[src/rtl/parity_pkg.sv]
// rtl/parity_pkg.sv - shared types, defaults and parity helper for the odd-parity path
package parity_pkg;

   typedef enum logic {
      SHIFT  = 1'b0,
      PARITY = 1'b1
   } state_t;

   localparam int DEFAULT_DATA_W = 4;
   localparam int DEFAULT_CNT_W  = 8;

   // Zero-extending a narrower word into 'word' leaves its XOR unchanged.
   function automatic logic odd_parity_ok(input logic [31:0] word, input logic par);
      return ^{word, par};
   endfunction

endpackage

[src/rtl/sat_counter.sv]
// rtl/sat_counter.sv - saturating up-counter with synchronous clear
module sat_counter
   import parity_pkg::*;
#(
   parameter int W = DEFAULT_CNT_W
) (
   input  logic         clk,
   input  logic         rst,
   input  logic         inc,
   input  logic         clr,
   output logic [W-1:0] count
);

   logic [W-1:0] r_count;

   always_ff @(posedge clk or posedge rst) begin
      if (rst) begin
         r_count <= '0;
      end else if (clr) begin
         r_count <= '0;
      end else if (inc && (r_count != {W{1'b1}})) begin
         r_count <= r_count + 1'b1;
      end
   end

   assign count = r_count;

endmodule

[config.mk]
export PLATFORM = asap7
export DESIGN_NAME = sat_counter
export DESIGN_NICKNAME = d
export VERILOG_FILES = /design/src/rtl/parity_pkg.sv /design/src/rtl/sat_counter.sv
export SDC_FILE = /design/constraint.sdc
export NUM_CORES = 1
export LEC_CHECK = 0
export CAP_MARGIN = 40
export CORE_AREA = 1 1 5.1 5.3
export CORNER = BC
export CTS_CLUSTER_DIAMETER = 10
export DETAILED_ROUTE_END_ITERATION = 8
export DIE_AREA = 0 0 6.1 6.3
export DONT_BUFFER_PORTS = 1
export HOLD_SLACK_MARGIN = 8.0
export PLACE_DENSITY = 0.62
export SYNTH_ARGS = -nofsm -noshare
export SYNTH_HDL_FRONTEND = slang
export SYNTH_SLANG_ARGS = --single-unit
[constraint.sdc]
# times in ps, capacitances in fF
create_clock -name clk -period 335 [get_ports clk]
set_input_delay 50.25 -clock clk [delete_from_list [all_inputs] [get_ports clk]]
set_output_delay 50.25 -clock clk [all_outputs]
set_load 2 [all_outputs]
**Yosys cells after proc, flatten, opt, wreduce, memory -nomap -nowiden**

Index checks and enable logic that the tools add are counted.

- Add/sub/neg operators: 1
- Equality and inequality tests: 1
- Multiplexer cells: 2
- Reductions and logical operators: 2

Operators with widths:

| operator | number |
|---|---|
| 8-bit 2-to-1 mux | 2 |
| 8-bit by 1-bit adder with 8-bit output (second input constant) | 1 |
| 8-bit inequality test (second input constant) | 1 |
| 2-bit nonzero test | 1 |
| 1-bit logical AND | 1 |

- Register bits: 8
- Input port bits: 4
- Output and inout bits: 8
- Word-level logic and storage cells: 7

**Logic depth before layout (Yosys ltp)**

Gate-level depths: netlist of the first run.

- Depth in word-level cells: 4
- Mapped depth: 5
- Gate-level depth less buffers: 4

**Worst setup path after synthesis of the first run**

OpenSTA, ideal clock, no wires.

- Path kind: register to register
- Start point: register r_count[0] (netlist: count[0])
- End point: register r_count[6] (netlist: count[6])
- Library setup time: 5.9 ps
- Data arrival time: 164.8 ps
- Data required time: 329.1 ps
- Path slack: 164.3 ps
- Cell stages (with the launch flop): 5
- Period minus slack after synthesis: 170.7 ps
- Path through: DFFASRHQNx1 > OR4x2 > OR2x6 > OR5x1 > OA211x2

- Word-level cells in the longest chain between the ends: 3

RTL lines:

| item | line | text |
|---|---|---|
| start: declaration | sat_counter.sv:14 | `logic [W-1:0] r_count;` |
| start signal: assignment | sat_counter.sv:22 | `r_count <= r_count + 1'b1;` |
| 8-bit by 1-bit adder with 8-bit output or 8-bit inequality test (tied branches) | sat_counter.sv:22, sat_counter.sv:21 |  |
| 8-bit 2-to-1 mux or 1-bit logical AND (tied branches) | sat_counter.sv:21 | `end else if (inc && (r_count != {W{1'b1}})) begin` |
| 8-bit 2-to-1 mux or 2-bit nonzero test (tied branches) | - |  |

Several ways; a longest one is shown, not always the timed one. The select of a mux whose other input is x is not followed.
A chain may end at the register's enable or synchronous reset.

**Worst setup path in the final report of the first run**

Same ends and word-level chain as after synthesis.

==> reports/results.ini, run 1 <==
[worst_setup_path]
crit_buf_inv=0
cp_cell_sequence=OR4x2 > OR2x6 > OR5x1 > OA211x2
crit_path_top_delay_cell=DFFASRHQNx1
cp.required_ps=358
start_kind=register
path_max_fanout=5
slowest_delay_ps=52
crit_start=count[0]
crit_type=reg2reg
r2r_setup_slack_ps=156
critPathCaptureType=register
ff2ff_path_depth=4
worst-path-stages=4
rr_startpoint=count[0]
cp.arrival_ps=202
path_delay_family=simple AND/OR/NAND/NOR gates
cp-endpoint=count[6]
r2r-end=count[6]

[pwr]
finalPower_w=0.0000524
pwr_density_cell_nw_per_um2=6910
irDropWorstVdd_mv=1.51
leakage_nw=3.05

[timing]
tightestPinTransition_ps=51.6
period_share=0.534
rsz0062_at_grt=false
slew_violations=0
tns_ps=0
finalSetupViolations=0
period_needed_ps=179
relSlewSlack=0.839
hold_viol_final=0
max_freq_ghz=5.59
skew_ps=1.50

[final_layout]
largest_register_ffs=8
final_cells=85
fin_util=0.462
area_growth_pct=21.2
finalInstanceArea_sq_um=7.58
drive_gt1_frac=0.182
nets=61
diodes=0
fillCellCount=105

[floorplanning]
start_util=0.381
die_h_microns=6.30
die-area_sq_um=38.4
die_w_microns=6.10
coreArea_sq_um=16.4
ioPinCount=12
rows=15

[cts]
tritoncts=done
cts.path.max_buffers=2
cts_hold_buffers=0
cts_sinks=8
cts_root_buffer=BUFx2
ctsHtreeMaxLevel=1
path_clk_slew_ps=12
insertion_delay_ps=28
cts_setup_buffers=0
numCtsBuffers=3
cts_resized=0

[placed_design]
placedCellCount=82
place.gp.congestion=0.465
dp_hpwl_microns=92.4
port_buffers=0
placed_area_sq_um=7.36

[detailed_routing]
drc_errors=0
vias_per_cell=5.35
initialDrtViolationCount=8
vias=455
drt_pre_antenna_iters=2
wl_per_cell_microns=1.38
wl_microns=117
ant_nets=0

[global_routing]
grt_pass1_vias=426
grt_max_degree=9
grt_pass1_wl_microns=195
grt_usage=0.0432
grt_remaining_overflow=0

[run]
cap_violations=0

[outcome]
status=completed

[synth]
async_flop_share=1.00
yosys_warnings=1
yosysSeqAreaShare=0.485
synth_area_leader_cell=DFFASRHQNx1
post-synth-top-count-cell=INVx1
postSynthAreaPerCell_sq_um=0.136
syn_inst=46
synthTopCellsByCount=11 x INVx1, 8 x DFFASRHQNx1, 4 x AND3x1, 4 x OR4x1, 3 x OA211x2
yosys_most_used_dff=DFFASRHQNx1
synth_cell_type_count=17
synth.area.top_cells=DFFASRHQNx1 48%, INVx1 7.7%, OR4x1 6.5%, AND3x1 5.6%, OA211x2 5.6%
syn_area_sq_um=6.26
synth_top_area_share=0.485
ys_ff_latch=8

[hold_path]
hold_path_class=in2reg

==> kinds of logic after synthesis <==
kind of cell | after synthesis | share of synthesized area
flip-flops | 8 | 0.485
AO/OA/AOI/OAI | 10 | 0.172
other | 1 | 0.00699
buffers and inverters | 12 | 0.0886
AND/OR/NAND/NOR | 15 | 0.247
==> through the flow <==
| stage | setup WS [ps] | hold WS (ps) |
|---|---|---|
| global placement | 160 | 41.4 |
| finish | 156 | 14.7 |
| global route | 153 | 13.5 |
| detailed placement | 159 | 42.1 |
| CTS | 157 | 14.2 |
| floorplan | 164 | 40.2 |
==> worst min path at each step <==
stage / from / end / slack, ps / depth (start not counted)
6_report: clr / count[7] / 15 / 1
5_1_grt: clr / count[7] / 14 / 1
4_1_cts: clr / count[7] / 14 / 1
3_5_place_dp: count[7] / count[7] / 42 / 1
3_3_place_gp: count[7] / count[7] / 41 / 1
2_1_floorplan: count[7] / count[7] / 40 / 1
==> power by group <==
part / internal (W) / switching, W
Combinational: 0.00000168 / 0.00000405
Sequential: 0.0000216 / 0.000000896
Clock: 0.0000120 / 0.0000121
==> layer usage <==
metal  track usage  routed length (microns)  up-vias
M7               0                        0        -
M6               0                        0        0
M5          0.0229                        5        0
M4          0.0264                       12       10
M3          0.0732                       55       24
M2          0.0932                       42      251
M1               -                        -      170
==> layout by cell type, fill, tap and decap left out, drive strengths merged <==
cell / Yosys / routed
AND3: 4 / 4
AND5: 1 / 1
AO21: 2 / 2
AOI21: 1 / 1
BUF: 1 / 3
DFFASRHQN: 8 / 8
INV: 11 / 11
NAND2: 1 / 1
OA21: 2 / 2
OA211: 3 / 3
OAI21: 2 / 2
OR2: 1 / 1
OR3: 2 / 2
OR4: 5 / 5
OR5: 1 / 1
TIEHI: 1 / 8
==> cell type report <==
class | instances | area (sq um) | share of cell area
clock buffers | 3 | 0.219 | 0.0288
multi-input cells | 25 | 2.62 | 0.346
tie cells | 8 | 0.350 | 0.0462
inverters | 11 | 0.481 | 0.0635
flip-flops and latches | 8 | 3.03 | 0.400
well taps | 30 | 0.875 | 0.115
==> worst reg2reg max path, delay by kind of cell, from the launching register on <==
kind | cells | stage delay (ps)
AO/OA/AOI/OAI | 1 | 26
AND/OR/NAND/NOR | 3 | 97
flip-flops | 1 | 52
Note: power is estimated with default switching activity, not from simulation.
==> run 2: changes to the inputs <==
--- a/config.mk
+++ b/config.mk
@@ -13,7 +13,7 @@
 export DIE_AREA = 0 0 6.1 6.3
 export DONT_BUFFER_PORTS = 1
 export HOLD_SLACK_MARGIN = 8.0
-export PLACE_DENSITY = 0.62
+export PLACE_DENSITY = 0.64
 export SYNTH_ARGS = -nofsm -noshare
 export SYNTH_HDL_FRONTEND = slang
 export SYNTH_SLANG_ARGS = --single-unit
==> constraint.sdc (replaced) <==
# times in ps, capacitances in fF
create_clock -name clk -period 140 [get_ports clk]
set_input_delay 21 -clock clk [delete_from_list [all_inputs] [get_ports clk]]
set_output_delay 21 -clock clk [all_outputs]
set_load 2 [all_outputs]
==> reports/results.ini, run 2 (synthesis results as in run 1) <==
[outcome]
status=finished with violations
violations=negative setup slack

[global_routing]
grt_pass1_vias=525
grt_util_m2=0.0976
grt_usage=0.0469
m4_usage=0.0206
grt_remaining_overflow=0
use_m3=0.0789
grt_max_degree=9
grt_pass1_wl_microns=223
busiest_layer=M2

[floorplanning]
die-area_sq_um=38.4
coreArea_sq_um=16.4
die_h_microns=6.30
die_w_microns=6.10
start_util=0.381
rows=15
ioPinCount=12

[cts]
cts_root_buffer=BUFx2
ctsHtreeMaxLevel=1
numCtsBuffers=3
path_clk_slew_ps=12
tritoncts=done
insertion_delay_ps=28
cts_sinks=8
cts.path.max_buffers=2

[detailed_routing]
wl_microns=142
vias_per_cell=5.65
vias=610
drt_pre_antenna_iters=2
drc_errors=0
initialDrtViolationCount=9
ant_nets=0
wl_per_cell_microns=1.31

[timing]
finalSetupViolations=7
slew_violations=0
relSlewSlack=0.898
tns_ps=-94.4
period_share=1.13
rsz0062_at_grt=true
hold_viol_final=0
holdWs_ps=8.05
fin_ws_ps=-18.9
period_needed_ps=159
max_freq_ghz=6.29
skew_ps=1.47
tightestPinTransition_ps=32.7

[placed_design]
placedCellCount=96
place.gp.congestion=0.484
dp_hpwl_microns=102
post-place-ws_ps=-20.0
port_buffers=0

[worst_setup_path]
crit_type=reg2reg
path_max_fanout=4
start_kind=register
critPathCaptureType=register
cp.required_ps=163
cp.arrival_ps=182

[pwr]
leakage_nw=5.68
irDropWorstVdd_mv=2.43
pwr_density_cell_nw_per_um2=14200

[final_layout]
mostFrequentLayoutCell=BUFx3
area_growth_pct=54.3
largest_register_ffs=8
fin_util=0.588
layout_common_cells=14 x BUFx3, 10 x BUFx2, 9 x INVx1, 8 x DFFASRHQNx1, 8 x TIEHIx1
nets=84
drive_gt1_frac=0.449
final_cells=108
diodes=0

[run]
cap_violations=0

[hold_path]
hold_path_class=in2reg

==> run 2: final timing paths <==
| path | cells after the start | startpoint | to | slack, ps |
|---|---|---|---|---|
| setup / recovery | 4 | count[0] | count[6] | -19 |
| hold / removal | 3 | clr | count[7] | 8 |
| setup reg to reg | 4 | count[0] | count[6] | -19 |
| hold reg to reg | 2 | count[7] | count[7] | 52 |
| max in group asynchronous | 4 | rst | count[0] | 109 |
| min in group asynchronous | 4 | rst | count[5] | 19 |
==> run 2: timing repair <==
item | CTS | global route
hold buffers | 7 | 0
resized for setup | 0 | 5
setup endpoints to repair | 7 | 9
endpoints found under the hold margin | 13 | 0
pin swaps | 5 | 1
setup buffers | 0 | 2
==> run 2: area by class of cell <==
| cell class | instances | area, sq um |
|---|---|---|
| fillers | 102 | 6.75 |
| flip-flops and latches | 8 | 3.03 |
| multi-input cells | 25 | 2.62 |
| repair buffers | 23 | 2.03 |
| well taps | 30 | 0.875 |
| inverters | 11 | 0.525 |
| tie cells | 8 | 0.350 |
| clock buffers | 3 | 0.219 |
==> run 2: where the power goes <==
part / switching, W / leakage [nW] / total (W) / internal, W
Sequential: 0.00000103 / 0.811 / 0.0000528 / 0.0000518
Clock: 0.0000291 / 0.130 / 0.0000578 / 0.0000287
Combinational: 0.0000141 / 4.74 / 0.0000262 / 0.0000122
Total: 0.0000442 / 5.68 / 0.000137 / 0.0000926
==> run 2: critical path, cell delays in order, from the launching register on <==
cell and delay [ps]:
DFFASRHQNx1 43, OR4x2 39, OR2x6 21, OR5x1 25, OA211x2 26
==> run 2: layer usage <==
metal	wire length (microns)	vias to the layer above	share of wire
M6	0	0	0
M5	13	0	0.092
M4	16	15	0.11
M3	63	54	0.44
M7	0	-	0
M2	49	325	0.35
M1	-	216	-
==> run 2: metrics by stage <==
stage	instance area [sq um]	total power [W]
after detailed placement	8.59	0.0000740
after CTS	9.32	0.000135
after global routing	9.65	0.000141
after global placement	8.59	0.0000741
after floorplan	6.56	0.0000673
final	9.65	0.000137
==> run 3: changes to the inputs <==
--- a/config.mk
+++ b/config.mk
@@ -5,6 +5,7 @@
 export SDC_FILE = /design/constraint.sdc
 export NUM_CORES = 1
 export LEC_CHECK = 0
+export ABC_AREA = 1
 export CAP_MARGIN = 40
 export CORE_AREA = 1 1 5.1 5.3
 export CORNER = BC
@@ -13,7 +14,7 @@
 export DIE_AREA = 0 0 6.1 6.3
 export DONT_BUFFER_PORTS = 1
 export HOLD_SLACK_MARGIN = 8.0
-export PLACE_DENSITY = 0.64
+export PLACE_DENSITY = 0.78
 export SYNTH_ARGS = -nofsm -noshare
 export SYNTH_HDL_FRONTEND = slang
 export SYNTH_SLANG_ARGS = --single-unit
==> reports/results.ini, run 3 <==
[outcome]
status=finished with violations
violations=negative setup slack

[synth]
yosys_most_used_dff=DFFASRHQNx1
syn_area_sq_um=8.37
synth_cell_type_count=16
yosys_warnings=1
syn_inst=64
synth.area.top_cells=DFFASRHQNx1 36%, OAI21x1 15%, NOR2x1 8.4%, NAND3x1 7.7%, INVx1 6.3%
async_flop_share=1.00
yosysSeqAreaShare=0.362
post-synth-top-count-cell=INVx1
synthTopCellsByCount=12 x INVx1, 11 x OAI21x1, 8 x DFFASRHQNx1, 8 x NOR2x1, 6 x NAND2x1
synth_area_leader_cell=DFFASRHQNx1
postSynthAreaPerCell_sq_um=0.131
ys_ff_latch=8
synth_top_area_share=0.362

[final_layout]
largest_register_ffs=8
diodes=0
multiInputGateArea_sq_um=4.69
finalInstanceArea_sq_um=12.0
area_growth_pct=43.0
final_cells=128
mostFrequentLayoutCell=BUFx3
layout_common_cells=19 x BUFx3, 11 x INVx1, 11 x OAI21x1, 8 x DFFASRHQNx1, 8 x TIEHIx1
nets=104
drive_gt1_frac=0.388
fillCellCount=85
seqCellArea_sq_um=3.03

[global_routing]
use_m3=0.127
m4_usage=0.0275
grt_max_degree=10
busiest_layer=M3
grt_usage=0.0598
grt_remaining_overflow=0
grt_pass1_vias=672
grt_util_m2=0.113
grt_pass1_wl_microns=288

[run]
cap_violations=0

[cts]
numCtsBuffers=3
path_clk_slew_ps=11
tritoncts=done
ctsHtreeMaxLevel=1
cts_root_buffer=BUFx2
cts.path.max_buffers=2
cts_sinks=8
insertion_delay_ps=27

[detailed_routing]
initialDrtViolationCount=1
wl_per_cell_microns=1.27
wl_microns=162
drt_pre_antenna_iters=2
ant_nets=0
drc_errors=0
vias_per_cell=5.01
vias=641

[timing]
hold_viol_final=0
period_share=1.05
finalSetupViolations=8
period_needed_ps=146
tightestPinTransition_ps=46.9
tns_ps=-38.1
relSlewSlack=0.854
max_freq_ghz=6.83
slew_violations=0
skew_ps=1.52
rsz0062_at_grt=true
holdWs_ps=8.98
fin_ws_ps=-6.33

[floorplanning]
start_util=0.510
die_h_microns=6.30
die-area_sq_um=38.4
die_w_microns=6.10
ioPinCount=12
rows=15
coreArea_sq_um=16.4

[placed_design]
place.gp.congestion=0.474
placed_area_sq_um=11.1
port_buffers=0
placedCellCount=118
dp_hpwl_microns=133

[pwr]
leakage_nw=6.90
pwr_density_cell_nw_per_um2=12000
irDropWorstVdd_mv=3.58
finalPower_w=0.000143

[worst_setup_path]
start_kind=register
cp_cell_sequence=NOR2x1 > NAND2x2 > OAI21x1 > BUFx6f > OR2x2 > AOI21x1
critPathCaptureType=register
crit_type=reg2reg
slowest_delay_ps=46
crit_path_top_delay_cell=DFFASRHQNx1
path_max_fanout=8
cp.arrival_ps=160
cp.required_ps=154

[hold_path]
hold_path_class=in2reg

[run 3: cell types whose count changed in the layout (fill, tap and decap cells not counted), sizes merged, moves of 3 or more]
cell	previous run	this run
OA211	3	0
NOR2	0	9
NAND3	0	4
INV	11	14
AND3	4	0
AOI21	1	4
NAND2	1	9
OAI21	2	11
OR4	5	0
[run 3: per-stage QoR]
stage	util	worst slack (ps)
6_report	0.730	-6.33
5_1_grt	0.730	-10.9
4_1_cts	0.724	-6.68
3_5_place_dp	0.676	-8.35
3_3_place_gp	0.676	-6.60
2_1_floorplan	-	-29.1
[run 3: per-layer routing]
| layer | routed length, microns | vias to the layer above |
|---|---|---|
| M3 | 86 | 29 |
| M2 | 54 | 347 |
| M6 | 0 | 0 |
| M5 | 5 | 0 |
| M4 | 16 | 7 |
| M1 | - | 258 |
| M7 | 0 | - |
[run 3: cells by family after synthesis]
kind of cell,share of synthesized area
and+or+nand+nor,0.326
buffers and inverters,0.0784
DFF,0.362
AOI/OAI and AO/OA,0.209
xor gates and xnor gates,0.0192
other,0.00523
[run 3: power by group]
| part | switching (W) | internal (W) | leakage [nW] |
|---|---|---|---|
| Combinational | 0.0000204 | 0.0000118 | 5.96 |
| Sequential | 0.00000192 | 0.0000519 | 0.812 |
| Clock | 0.0000287 | 0.0000287 | 0.130 |
| Total | 0.0000510 | 0.0000924 | 6.90 |
[run 3: what timing repair did]
item | 4_1_cts | 5_1_grt
endpoints found under the setup margin | 7 | 9
gates resized for setup | 3 | 1
pin swaps | 7 | 5
hold buffers | 4 | 0
setup buffers | 2 | 1
hold endpoints to repair | 9 | 0
[run 3: path summary, 6_finish.rpt]
kind / cells after the start / slack [ps] / start / to
max: 6 / -6 / count[2] / count[3]
min: 3 / 9 / clr / count[1]
max reg2reg: 6 / -6 / count[2] / count[3]
min reg2reg: 2 / 53 / count[3] / count[3]
max in group asynchronous: 4 / 108 / rst / count[1]
min in group asynchronous: 4 / 20 / rst / count[4]
[run 3: area by class of cell]
type,instances,area share
inverter,14,0.0585
multi-input combinational,41,0.392
sequential,8,0.253
clock buffer,3,0.0183
timing repair buffer,24,0.175
tap,30,0.0731
tie,8,0.0292
[run 3: critical path, delay by kind of cell (launching register included)]
kind | cells | cell delay (ps)
simple gates | 3 | 50
compound gates | 2 | 17
buf+inv | 1 | 18
flops | 1 | 46
